File: src/rtl/seq_det_pkg.sv
// ---------------------------------------------------------------------------
// seq_det_pkg: state encoding and sizing helpers for the sequence detector. Rev 1.0
// ---------------------------------------------------------------------------
`default_nettype none

package seq_det_pkg;

  typedef enum logic [1:0] {
    ST_IDLE = 2'b00,
    ST_RUN  = 2'b01,
    ST_DONE = 2'b10
  } state_e;

  localparam int DEF_MAXLEN = 8;

  // Smallest cfg_len width able to hold the value MAXLEN itself.
  function automatic int len_w(input int maxlen);
    return $clog2(maxlen + 1);
  endfunction

endpackage

`default_nettype wire

File: src/rtl/seq_match_core.sv
// ---------------------------------------------------------------------------
// seq_match_core: history shift register, fill counter and Mealy pattern compare. Rev 1.0
// ---------------------------------------------------------------------------
`default_nettype none

module seq_match_core
  import seq_det_pkg::*;
#(
  parameter int MAXLEN = DEF_MAXLEN,
  parameter int LEN_W  = len_w(MAXLEN)
) (
  input  logic              clk,
  input  logic              rst_n,
  input  logic              clear_i,
  input  logic              accept_i,
  input  logic              din_i,
  input  logic [LEN_W-1:0]  len_i,
  input  logic [MAXLEN-1:0] pattern_i,
  input  logic              overlap_i,
  output logic              match_o
);

  localparam logic [LEN_W:0] ONE = 1;

  logic [MAXLEN-1:0] hist_q, hist_d, mask;
  logic [LEN_W-1:0]  fill_q, fill_d;
  logic [LEN_W:0]    fill_inc;
  logic              full;

  always_comb begin
    hist_d   = {hist_q[MAXLEN-2:0], din_i};
    fill_inc = {1'b0, fill_q} + ONE;
    full     = (fill_inc >= {1'b0, len_i});
    for (int i = 0; i < MAXLEN; i++) begin
      mask[i] = (i < int'(len_i));
    end
    match_o = accept_i && full && (((hist_d ^ pattern_i) & mask) == '0);

    // Non-overlapping mode discards the history consumed by a match.
    fill_d = fill_q;
    if (accept_i) begin
      if (match_o && !overlap_i) fill_d = '0;
      else if (full)             fill_d = len_i;
      else                       fill_d = fill_inc[LEN_W-1:0];
    end
  end

  always_ff @(posedge clk or negedge rst_n) begin
    if (!rst_n) begin
      hist_q <= '0;
      fill_q <= '0;
    end else if (clear_i) begin
      hist_q <= '0;
      fill_q <= '0;
    end else if (accept_i) begin
      hist_q <= hist_d;
      fill_q <= fill_d;
    end
  end

endmodule

`default_nettype wire

File: src/rtl/seq_det_ctrl.sv
// ---------------------------------------------------------------------------
// seq_det_ctrl: programmable serial sequence-detector controller (FSM, config, counter). Rev 1.0
// ---------------------------------------------------------------------------
`default_nettype none

module seq_det_ctrl
  import seq_det_pkg::*;
#(
  parameter int MAXLEN = DEF_MAXLEN,
  parameter int CNT_W  = 8,
  parameter int LEN_W  = len_w(MAXLEN)
) (
  input  logic              clk,
  input  logic              rst_n,
  input  logic              start_i,
  input  logic              abort_i,
  input  logic [MAXLEN-1:0] cfg_pattern_i,
  input  logic [LEN_W-1:0]  cfg_len_i,
  input  logic              cfg_overlap_i,
  input  logic [CNT_W-1:0]  cfg_target_i,
  input  logic              din_i,
  input  logic              din_valid_i,
  output logic              din_ready_o,
  output logic              match_o,
  output logic [CNT_W-1:0]  match_cnt_o,
  output logic              busy_o,
  output logic              done_o,
  output logic              cfg_err_o,
  output logic [1:0]        state_out_o
);

  localparam logic [CNT_W:0] ONE = 1;

  state_e            state_q;
  logic              busy_q, done_q, cfg_err_q;
  logic [CNT_W-1:0]  match_cnt_q, match_cnt_d, tgt_q;
  logic [MAXLEN-1:0] pat_q;
  logic [LEN_W-1:0]  len_q;
  logic              ovl_q;
  logic [CNT_W:0]    cnt_p1;
  logic              len_ok, launch, accept, match, hit_tgt;

  assign din_ready_o = (state_q == ST_RUN);
  assign accept      = din_valid_i && din_ready_o;
  assign len_ok      = (cfg_len_i != '0) && (int'(cfg_len_i) <= MAXLEN);
  assign launch      = (state_q == ST_IDLE) && start_i && !abort_i && len_ok;

  assign cnt_p1      = {1'b0, match_cnt_q} + ONE;
  assign match_cnt_d = (&match_cnt_q) ? match_cnt_q : cnt_p1[CNT_W-1:0];
  assign hit_tgt     = (tgt_q != '0) && (cnt_p1 == {1'b0, tgt_q});

  seq_match_core #(
    .MAXLEN (MAXLEN),
    .LEN_W  (LEN_W)
  ) u_core (
    .clk       (clk),
    .rst_n     (rst_n),
    .clear_i   (launch),
    .accept_i  (accept),
    .din_i     (din_i),
    .len_i     (len_q),
    .pattern_i (pat_q),
    .overlap_i (ovl_q),
    .match_o   (match)
  );

  always_ff @(posedge clk or negedge rst_n) begin
    if (!rst_n) begin
      state_q     <= ST_IDLE;
      busy_q      <= 1'b0;
      done_q      <= 1'b0;
      cfg_err_q   <= 1'b0;
      match_cnt_q <= '0;
      tgt_q       <= '0;
      pat_q       <= '0;
      len_q       <= '0;
      ovl_q       <= 1'b0;
    end else begin
      cfg_err_q <= 1'b0;
      case (state_q)
        ST_IDLE: begin
          if (start_i && !abort_i) begin
            if (len_ok) begin
              pat_q       <= cfg_pattern_i;
              len_q       <= cfg_len_i;
              ovl_q       <= cfg_overlap_i;
              tgt_q       <= cfg_target_i;
              match_cnt_q <= '0;
              state_q     <= ST_RUN;
              busy_q      <= 1'b1;
            end else begin
              cfg_err_q <= 1'b1;
            end
          end
        end
        ST_RUN: begin
          // A bit accepted alongside abort still counts.
          if (match) match_cnt_q <= match_cnt_d;
          if (abort_i) begin
            state_q <= ST_IDLE;
            busy_q  <= 1'b0;
          end else if (match && hit_tgt) begin
            state_q <= ST_DONE;
            busy_q  <= 1'b0;
            done_q  <= 1'b1;
          end
        end
        ST_DONE: begin
          if (abort_i || start_i) begin
            state_q <= ST_IDLE;
            done_q  <= 1'b0;
          end
        end
        default: begin
          state_q <= ST_IDLE;
          busy_q  <= 1'b0;
          done_q  <= 1'b0;
        end
      endcase
    end
  end

  assign match_o     = match;
  assign match_cnt_o = match_cnt_q;
  assign busy_o      = busy_q;
  assign done_o      = done_q;
  assign cfg_err_o   = cfg_err_q;
  assign state_out_o = state_q;

endmodule

`default_nettype wire

File: config.mk
export PLATFORM = ihp-sg13g2
export DESIGN_NAME = seq_det_ctrl
export DESIGN_NICKNAME = d
export VERILOG_FILES = /design/src/rtl/seq_det_pkg.sv /design/src/rtl/seq_match_core.sv /design/src/rtl/seq_det_ctrl.sv
export SDC_FILE = /design/constraint.sdc
export NUM_CORES = 1
export LEC_CHECK = 0
export ABC_AREA = 1
export BUFFER_PORTS_ARGS = -buffer_cell sg13g2_buf_2
export CAP_MARGIN = 0
export CORE_MARGIN = 30
export CORE_UTILIZATION = 55
export CTS_CLUSTER_SIZE = 8
export DETAILED_ROUTE_END_ITERATION = 12
export PLACE_DENSITY = 0.79
export SYNTH_ARGS = -nofsm -noshare
export SYNTH_HDL_FRONTEND = slang
export SYNTH_SLANG_ARGS = --single-unit
File: constraint.sdc
create_clock -name clk -period 1.6 [get_ports clk]
set_clock_uncertainty 0.1 [all_clocks]
set_input_delay 0.08 -clock clk [delete_from_list [all_inputs] [get_ports clk]]
set_output_delay 0.08 -clock clk [all_outputs]
set_load 0.02 [all_outputs]
# Word level (Yosys, flattened, before mapping)
# Index checks and enable logic that the tools add are counted.
# op_classes
bitwise,4
reduce_logical,26
n_addsub,2
n_eq_ne,11
n_lt_le_gt_ge,10
n_mux,29
# ops
cell,n
$mux 8,4
$lt 3x4->1 const A,4
$mux 4,4
$pmux 8 s2,1
$mux 7,2
$reduce_and 4->1,3
$logic_and 1x1->1,11
$mux 1,10
$mux 2,5
$add 8x1->9 const B,1
$eq 9x8->1,1
$and 8x8->8,1
$logic_not 8->1,1
$lt 1x4->1 const A,2
$lt 2x4->1 const A,2
$ne 2x2->1 const B,4
$reduce_and 8->1,1
$reduce_bool 8->1,1
$xor 8x8->8,1
$ne 2x1->1 const B,3
$pmux 1 s3,2
$pmux 2 s3,1
$add 4x1->5 const B,1
$ge 5x4->1,1
12 further kinds,15
# totals
inputBits,27
output_inout_bits,15
regBits,45
wordCells,93

# Logic depth before layout (Yosys ltp)
# Gate-level depths: netlist (run 1).
# logic_depth
word_depth,8
depth_mapped,15
mapped_depth_nobuf,15

# Cells and area by module
# From an unflattened synthesis (run 1), not the netlist that was laid out.
# hier_totals
hier_cells,287
hier_area_um2,4379.9
# by_module_without_submodules
mod,cells_per_inst,seq_area_each_um2,area_each_um2,n_inst
seq_det_ctrl,166,1665.6,2932.0,1
seq_match_core,121,538.9,1447.9,1

# Worst setup path after synthesis (run 1)
# No wires, ideal clock.
# synth_path
path_kind,reg2reg
startpoint,"register state_q[1], in the netlist state_out_o[1]"
endpoint,"register match_cnt_q[7], in the netlist match_cnt_o[7]"
period_less_slack_ns,1.470
path_stages_with_launch,15
n_path_buf,2
path_slack_ns,0.130
arrival_time_ns,1.244
t_required_ns,1.374
setup_time_ns,0.126
path_cell_list,dfrbpq_1 -> inv_4 -> nand2_2 -> nor2b_2 -> o21ai_1 -> nor2b_1 -> nand3_1 -> nor2_2 -> nand2_2 -> inv_4 -> a21o_2 -> buf_8 -> buf_16 -> nand3_1 -> o21ai_1
# synth_via
elab_chain_cells,6
# synth_lines
element,line,source
from (decl),seq_det_ctrl.sv:34,state_e state_q;
from (signal assigned),seq_det_ctrl.sv:69,state_q <= ST_IDLE;
from (signal assigned),seq_det_ctrl.sv:89,state_q <= ST_RUN;
from (signal assigned),seq_det_ctrl.sv:100,state_q <= ST_IDLE;
$eq 2x1->1,seq_det_ctrl.sv:43,assign din_ready_o = (state_q == ST_RUN);
$logic_and 1x1->1,seq_det_ctrl.sv:44,assign accept = din_valid_i && din_ready_o;
$logic_and 1x1->1 (2 in series),seq_match_core.sv:37,match_o = accept_i && full && (((hist_d ^ pattern_i) & mask) == '0);
via match_o,seq_det_ctrl.sv:24,"output logic match_o,"
$ne 2x1->1 (no source line),n/a,
$reduce_and 5->1 (no source line),n/a,
to (signal assigned),seq_det_ctrl.sv:98,if (match) match_cnt_q <= match_cnt_d;
to (decl),seq_det_ctrl.sv:36,"logic [CNT_W-1:0] match_cnt_q, match_cnt_d, tgt_q;"
# The timed path passes the listed nets, and every way through them passes these cells.
# A chain may end at the register's enable or synchronous reset.

# Worst setup path after layout (run 1)
# layout_path
startpoint,"register match_cnt_q[0], in the netlist match_cnt_o[0]"
endpoint,"register done_q, in the netlist done_o"
# layout_via
elab_chain_cells,6
# layout_lines
element,line,source
$add 8x1->9,seq_det_ctrl.sv:48,"assign cnt_p1 = {1'b0, match_cnt_q} + ONE;"
$eq 9x8->1,seq_det_ctrl.sv:50,"assign hit_tgt = (tgt_q != '0) && (cnt_p1 == {1'b0, tgt_q});"
$logic_and 1x1->1,seq_det_ctrl.sv:50,
$logic_and 1x1->1,seq_det_ctrl.sv:102,end else if (match && hit_tgt) begin
$ne 2x1->1 (no source line),n/a,
$reduce_and 4->1 (no source line),n/a,
to (signal assigned),seq_det_ctrl.sv:105,done_q <= 1'b1;
to (signal assigned),seq_det_ctrl.sv:111,done_q <= 1'b0;
to (signal assigned),seq_det_ctrl.sv:117,done_q <= 1'b0;
to (decl),seq_det_ctrl.sv:35,"logic busy_q, done_q, cfg_err_q;"
# No other way between the ends.

==> impl_metrics.toml, run 1 <==
[final_layout]
multi_input_area_um2 = 1930
syn_to_final_growth_pct = 24.8
n_fill_cell = 361
layout_common_cells = "nand2_1, buf_2, dfrbpq_1"
insertedDiodeCount = 0
seq_area_um2 = 2210
final_common_cell = "nand2_1"
drive_above_1_share_pct = 21.8
final_core_util_pct = 71.2
fin_area_um2 = 5530
final_nets = 412

[synth]
syn-mean-instance-area_um2 = 15.6
yosys_register_bits = 45
syn_inst = 284
syn-cell-area_um2 = 4430
synth_warnings = 1
ys_seq_area_share_pct = 49.8
ys_types = 28
syn-num-nets = 311

[global_route]
grt_max_degree = 9
grt_pass1_vias = 2139
antenna_found_initial = 0
grtUsageTotal_pct = 5.42
grt_overflow = 0
grt_first_pass_wirelength_um = 13500

[sta]
fmax_mhz = 639
hold_slack_ps = 132
finalMaxSlewViolations = 0
rsz0062_at_grt = "yes"
worst_slack_ps = 35.7
drv_fanout = 0
slew_headroom_pct = 89.3
setup_viol = 0
final-hold-violation-count = 0
post-route-min-period_ps = 1560
post-route-period-util_pct = 97.8
worst_pin_slew_ps = 269

[hold_path]
hold_end = "u_core.fill_q[1]"
hold_depth = 4
hp-class = "in2reg"
hold_start = "din_valid_i"

[floorplanning]
die_h_um = 150
coreArea_um2 = 7760
die_area_um2 = 22400
rows = 23
die_w_um = 150
start_util_pct = 57.0
taps = 0
io-pin-count = 42

[clock_tree]
htreeDepth = 3
cts_buffer_depth = 2
cts_buffers = 9
cts_tree = "built"
cts_root_buf = "buf_4"
cts_sinks = 45
clk_latency_ps = 230
path_clk_slew_ps = 40

[critical_path]
cp.arrival_ps = 1580
cp-start-kind = "flop"
rrSetupSlack_ps = 40
end_kind = "flop"
crit_type = "reg2reg"
rr_endpoint = "done_o"
reg2reg_depth = 13
crit_path_max_fanout = 5
required_ps = 1620
r2r_start = "match_cnt_o[0]"

[power]
power.leakage_nw = 177
power.density_nw_per_um2 = 561
worst_ir_drop_vdd_uv = 7480

[placement]
place.port_buffers = 41
place_congestion = 0.495
pre_cts_slack_ps = 1.24
post-dp-hpwl_um = 6770
post_dp_cell_area_um2 = 4840

[route]
viasPerCell = 5.62
remaining_drc_errors = 0
drt_pass1_iterations = 4
routed_wl_um = 8770
num_vias = 2170
ant_nets = 0
drt_iter0_drc = 150
wire_per_inst_um = 22.7

[run_status]
outcome = "finished, final reports clean"

[flow_run]
cap_violations = 0
-- cell type report --
type,count,area share (%)
Sequential cell,45,40.0
Multi-Input combinational cell,196,35.0
Timing Repair Buffer,96,18.4
Inverter,37,3.91
Clock buffer,9,2.36
Clock inverter,3,0.295
-- cell families after synthesis --
family | count (synthesis) | share of synthesized area, %
muxes | 14 | 5.74
buffers and inverters | 43 | 7.05
AOI/OAI and AO/OA | 41 | 8.56
DFF | 45 | 49.8
xor gates and xnor gates | 10 | 3.28
and+or+nand+nor | 131 | 25.6
-- per-layer routing --
metal   up-vias  GRT usage [%]  routed length [um]
Metal5        -              0                   0
Metal4        0              0                 226
Metal3       59           7.94                3640
Metal2      945           14.5                4900
Metal1     1166              -                   -
-- synthesized netlist by cell type --
cell,instances,area (um2)
nor2b_1,3,27.2
nor3_1,1,9.07
buf_1,4,29.0
nor4_1,1,10.9
inv_1,34,185
nand2_2,9,98.0
a22oi_1,1,10.8
nor2b_2,2,25.4
inv_4,2,21.8
and2_1,1,9.07
xnor2_1,4,58.1
mux2_1,14,254
nand2_1,53,385
nand4_1,5,54.4
o21ai_1,27,245
buf_16,1,45.4
buf_8,1,23.6
nor2_1,18,131
nor2_2,4,43.5
dfrbpq_1,45,2200
xor2_1,6,87.1
inv_2,1,7.26
a21o_2,1,14.5
nand2b_1,2,18.1
nand3_1,24,218
nand3b_1,7,88.9
nand2b_2,1,14.5
a21oi_1,12,109
-- through the flow --
stage / setup TNS, ps / cells / power, mW
after floorplan: 0 / 284 / 2.39
after global placement: 0 / 335 / 2.56
after detailed placement: 0 / 335 / 2.58
after CTS: 0 / 371 / 3.07
after global routing: -189 / 386 / 3.25
final: 0 / 386 / 3.10
-- what timing repair did --
action | in CTS | in global routing
gates resized for setup | 1 | 11
hold buffers | 24 | 1
setup buffers | 0 | 14
pin swaps | 0 | 11
setup endpoints to repair | 2 | 18
hold endpoints to repair | 29 | 1
-- flip-flops by register name, indices dropped and copies added, names as in the netlist --
| register | flops |
|---|---|
| ovl_q | 1 |
| done_o | 1 |
| busy_o | 1 |
| state_out_o | 2 |
| pat_q | 8 |
| u_core.fill_q | 4 |
| tgt_q | 8 |
| u_core.hist_q | 7 |
| cfg_err_o | 1 |
| match_cnt_o | 8 |
| len_q | 4 |
-- worst max path at each step --
stage | cells after the start | slack, ps | from | end
3_3_place_gp | 13 | 40 | match_cnt_o[0] | done_o
6_report | 13 | 40 | match_cnt_o[0] | done_o
3_5_place_dp | 13 | 1 | match_cnt_o[0] | done_o
4_1_cts | 13 | 4 | match_cnt_o[1] | done_o
2_1_floorplan | 14 | 130 | state_out_o[1] | match_cnt_o[7]
5_1_grt | 13 | -70 | match_cnt_o[0] | done_o
-- worst max-delay path, cell delays in order (launching register included) --
cell,delay [ps]
dfrbpq_2,220
nand2_2,80
nor2_2,100
nand3_1,190
nor2_2,110
nand2_2,70
nand2_2,40
xor2_1,120
nor2b_2,140
nand3_1,90
nand2_1,60
nand2_2,60
nand2_2,40
nand2_2,30
-- power breakdown --
part	switching, mW	internal [mW]	total [mW]
clock	0.245	0.212	0.458
combinational	0.356	0.333	0.689
sequential	0.119	1.84	1.95
(Power assumes the default switching activity.)
==> inputs of run 2 (changes only) <==
Settings changed: PLACE_DENSITY 0.79 to unset, PLACE_DENSITY_LB_ADDON set to 0.1.
==> run 2 against run 1 <==
Net effect: core utilization increased by 0.35 points; count of clock-buffer cells in the layout unchanged; clock power increased by 2%; critical path depth increased by 1.
==> impl_metrics.toml, run 2 (synthesis results as in run 1) <==
[power]
clock_power_share_pct = 14.9
worst_ir_drop_vdd_uv = 5210
internal_power_mw = 2.39
pwr-share-seq_pct = 62.5
combinationalPowerShare_pct = 22.6
p_switching_mw = 0.741
power.leakage_nw = 172
power.density_nw_per_um2 = 563
switching_share_pct = 23.7

[route]
wl_metal3_um = 4030
ant_nets = 0
routed_wl_um = 8770
remaining_drc_errors = 0
drt_pass1_iterations = 4
wire_per_inst_um = 22.7
dr_wl_metal4_um = 190
drt-metal2-wl_um = 4540
drt_iter0_drc = 135
num_vias = 2164
viasPerCell = 5.59

[critical_path]
rr_endpoint = "busy_o"
cp.arrival_ps = 1530
r2r_start = "match_cnt_o[0]"
crit_type = "reg2reg"
cp-start-kind = "flop"
end_kind = "flop"
reg2reg_depth = 14
rrSetupSlack_ps = 80
required_ps = 1610
crit_path_max_fanout = 5

[global_route]
antenna_found_initial = 0
grt_pass1_vias = 2194
grt_max_degree = 9
grt_first_pass_wirelength_um = 13100
grtUsageTotal_pct = 5.24
grt_overflow = 0

[clock_tree]
path_clk_slew_ps = 50
htreeDepth = 3
cts_sinks = 45
clk_latency_ps = 230
cts_buffer_depth = 2
cts_buffers = 9
cts_tree = "built"
cts_root_buf = "buf_4"

[sta]
final-hold-violation-count = 0
finalMaxSlewViolations = 0
post-route-period-util_pct = 95.0
fmax_mhz = 658
post-route-min-period_ps = 1520
slew_headroom_pct = 89.9
tns_ps = 0
rsz0062_at_grt = "yes"
setup_viol = 0
drv_fanout = 0
worst_pin_slew_ps = 253

[floorplanning]
io-pin-count = 42
die_w_um = 150
die_h_um = 150
start_util_pct = 57.0
rows = 23
taps = 0
die_area_um2 = 22400
coreArea_um2 = 7760

[final_layout]
final_core_util_pct = 71.6
syn_to_final_growth_pct = 25.5
layout_common_cells = "nand2_1, buf_2, dfrbpq_1"
final_common_cell = "nand2_1"
n_fill_cell = 379
drive_above_1_share_pct = 23.3
insertedDiodeCount = 0
final_nets = 413

[hold_path]
hp-class = "in2reg"
hold_start = "start_i"
hold_depth = 4
hold_end = "cfg_err_o"

[flow_run]
cap_violations = 0

[run_status]
outcome = "finished, final reports clean"

[placement]
place_congestion = 0.513
post-dp-hpwl_um = 6680
place.port_buffers = 41
## run 2: cell count changes in the layout (fill, tap and decap cells not counted), sizes merged
| cell | previous run | this run |
|---|---|---|
| buf | 80 | 82 |
| dlygate4sd3 | 25 | 24 |
## run 2: power by group through the flow
| stage | Sequential [mW] | Combinational (mW) | Clock [mW] |
|---|---|---|---|
| after floorplan | 1.95 | 0.442 | 0 |
| after global placement | 1.96 | 0.597 | 0 |
| after detailed placement | 1.97 | 0.607 | 0 |
| after CTS | 1.95 | 0.648 | 0.478 |
| after global routing | 1.98 | 0.773 | 0.507 |
| final | 1.96 | 0.706 | 0.467 |
## run 2: routing by layer
metal / global-route usage, % / part of all wire, % / vias up
Metal5: 0 / 0 / -
Metal4: 0 / 2.2 / 0
Metal3: 8.72 / 46 / 33
Metal2: 12.6 / 52 / 970
Metal1: - / - / 1161
## run 2: repair_timing
action                                 in CTS  in global routing
gates resized for setup                     0                 17
endpoints found under the hold margin      28                  0
setup endpoints to repair                   0                 23
hold buffers                               24                  0
setup buffers                               0                 14
## run 2: stage by stage
stage / hold WS (ps) / setup WS, ps / total power [mW] / instance area, um2 / cells
2_1_floorplan: 77.0 / 130 / 2.39 / 4430 / 284
3_3_place_gp: 156 / 37.6 / 2.56 / 4840 / 337
3_5_place_dp: 161 / 23.6 / 2.58 / 4840 / 337
4_1_cts: 12.4 / 13.1 / 3.07 / 5380 / 373
5_1_grt: 27.1 / -32.2 / 3.26 / 5550 / 387
6_report: 36.4 / 80.7 / 3.13 / 5550 / 387
## run 2: area by class of cell
cell class / count / area (um2) / share of cell area [%]
repair buffers: 97 / 1040 / 18.8
clock buffers: 9 / 131 / 2.35
flip-flops and latches: 45 / 2220 / 39.9
inverters: 37 / 216 / 3.89
clock inverters: 3 / 16.3 / 0.294
multi-input cells: 196 / 1930 / 34.8
## run 2: worst max path at each step
| stage | from | cells past startpoint | endpoint |
|---|---|---|---|
| after detailed placement | match_cnt_o[0] | 13 | busy_o |
| final | match_cnt_o[0] | 14 | busy_o |
| after global routing | match_cnt_o[0] | 13 | busy_o |
| after global placement | match_cnt_o[0] | 13 | busy_o |
| after floorplan | state_out_o[1] | 14 | match_cnt_o[7] |
| after CTS | match_cnt_o[0] | 13 | busy_o |
## run 2: critical path, stage by stage (launching register included)
cell and delay [ps]:
dfrbpq_2 220, nand2_2 80, nor2_2 100, nand3_1 90, buf_4 100, nor2_2 70, nand2_2 70, nand2_2 40
xor2_1 130, nor2b_2 140, nand2_2 60, nand2_2 40, nand3_1 70, nand2_1 40, nand2_1 40
==> inputs of run 3 (changes only) <==
Settings changed: GPL_TIMING_DRIVEN set to 0, SYNTH_HIERARCHICAL set to 1.
==> run 3 against run 2 <==
Net effect: first-iteration DRC count increased by 5.2%; non-clock buffer count is 24 higher; core utilization rose by 4.4 points; cell count rose by 8.3%; register-to-register slack about the same; clock power is 6.2% higher; critical path depth fell by 3; die area shrank 0.64%; flip-flop and latch count did not move; via count increased by 6.7%; fmax shrank 0.92%; synthesized cell count is 1.1% higher; largest cell class unchanged; highest routed layer unchanged.
==> impl_metrics.toml, run 3 <==
[run_status]
outcome = "finished, final reports clean"

[global_route]
grt_overflow = 0
grtUsageTotal_pct = 5.59
antenna_found_initial = 0
grt_max_degree = 9
grt_first_pass_wirelength_um = 14000
grt_pass1_vias = 2269

[sta]
worst_slack_ps = 66.5
final-hold-violation-count = 0
fmax_mhz = 652
slew_headroom_pct = 90.4
finalMaxSlewViolations = 0
rsz0062_at_grt = "yes"
setup_viol = 0
hold_slack_ps = 31.7
worst_pin_slew_ps = 240
post-route-min-period_ps = 1530
tns_ps = 0
post-route-period-util_pct = 95.8
drv_fanout = 0

[route]
ant_nets = 0
remaining_drc_errors = 0
wire_per_inst_um = 22.5
viasPerCell = 5.51
routed_wl_um = 9450
drt_iter0_drc = 142
num_vias = 2310
drt_pass1_iterations = 4

[final_layout]
drive_above_1_share_pct = 23.2
final_cells = 419
final_core_util_pct = 76.0
n_fill_cell = 345
seq_area_um2 = 2220
syn_to_final_growth_pct = 33.9
layout_common_cells = "nand2_1, buf_1, buf_2"
fin_area_um2 = 5860
final_nets = 441
final_common_cell = "nand2_1"
multi_input_area_um2 = 2010
insertedDiodeCount = 0

[critical_path]
crit_type = "reg2reg"
crit_path_max_fanout = 7
cp.arrival_ps = 1560
crit_slowest_cell = "dfrbpq_2"
crit_top_cell = "nand3_1"
end_kind = "flop"
cp-start-kind = "flop"
required_ps = 1620
path_cells = "nand3_1 > nor3_2 > nand3_1 > nand2_1 > nand3_1 > nand2_1 > nand3_1 > nand2_2 > nand3_1 > nand2_1 > nand2_1"
cpPeakStageDelay_ps = 230

[flow_run]
cap_violations = 0

[floorplanning]
io-pin-count = 42
rows = 23
taps = 0
die_w_um = 149
die_area_um2 = 22300
coreArea_um2 = 7720
die_h_um = 149
start_util_pct = 56.7

[synth]
synth_top_area_cell = "dfrbpq_1"
yosys_register_bits = 45
yosysMostFrequentCell = "nand2_1"
ys_types = 24
ys_seq_area_share_pct = 50.3
syn_inst = 287
syn-mean-instance-area_um2 = 15.3
synth_warnings = 4
synth_top_area_share_pct = 50.3
synthFlopType = "dfrbpq_1"
syn-num-nets = 314
syn-cell-area_um2 = 4380
ys_top_cells_by_area = "dfrbpq_1, nand2_1, mux2_1"
synth_common_cells = "nand2_1, dfrbpq_1, inv_1"

[placement]
post-dp-hpwl_um = 6600
post_dp_cell_area_um2 = 4880
place.port_buffers = 41
place_congestion = 0.494
pre_cts_slack_ps = -636
placedCellCount = 341

[power]
worst_ir_drop_vdd_uv = 4730
power.leakage_nw = 158
power.density_nw_per_um2 = 592
p_total_mw = 3.47

[clock_tree]
cts_sinks = 45
cts_tree = "built"
clk_latency_ps = 230
htreeDepth = 3
cts_root_buf = "buf_4"
cts_buffers = 9
cts_buffer_depth = 2
path_clk_slew_ps = 50

[hold_path]
hp-class = "in2reg"
run 3: report_power, final:
| part | total [mW] | switching, mW | internal (mW) |
|---|---|---|---|
| Clock | 0.496 | 0.256 | 0.240 |
| Sequential | 2.08 | 0.155 | 1.92 |
| Combinational | 0.901 | 0.444 | 0.457 |
run 3: cell type report:
cell class / instances / share of cell area (%)
clock inverters: 3 / 0.278
inverters: 33 / 3.19
clock buffers: 13 / 2.72
repair buffers: 118 / 20.9
flip-flops and latches: 45 / 37.9
plain buffers: 3 / 0.804
multi-input cells: 204 / 34.3
run 3: critical path: cells and delay by family (launching register included):
kind	cells	cell delay (ps)
flip-flops	1	230
AND/OR/NAND/NOR	11	1090
run 3: layer usage:
metal | routed length, um | up-vias | share of wire (%) | GRT usage (%)
Metal1 | - | 1219 | - | -
Metal2 | 4920 | 1054 | 52 | 13.4
Metal3 | 4330 | 37 | 46 | 9.39
Metal4 | 196 | 0 | 2.1 | 0
Metal5 | 0 | - | 0 | 0
run 3: logic make-up after synthesis:
family,count (synthesis),synth area share (%)
AO/OA/AOI/OAI,27,5.76
XOR/XNOR,16,5.30
multiplexers,16,6.63
flip-flops,45,50.3
AND/OR/NAND/NOR,145,26.9
buffers and inverters,38,5.10
run 3: path summary, 6_finish.rpt:
path                       slack (ps)        endpoint  cells after the start            from
hold reg to reg                   200          done_o                      2          done_o
setup / recovery                   70          busy_o                     11  match_cnt_o[0]
min in group asynchronous          90  state_out_o[1]                      2           rst_n
hold / removal                     30  state_out_o[1]                      4         abort_i
max in group asynchronous        1000        pat_q[2]                      3           rst_n
setup reg to reg                   70          busy_o                     11  match_cnt_o[0]
run 3: timing repair:
action / 4_1_cts / 5_1_grt
pin swaps: 7 / 13
hold buffers: 24 / 0
resized for setup: 23 / 18
endpoints found under the setup margin: 24 / 30
endpoints found under the hold margin: 26 / 0
setup buffers: 20 / 22
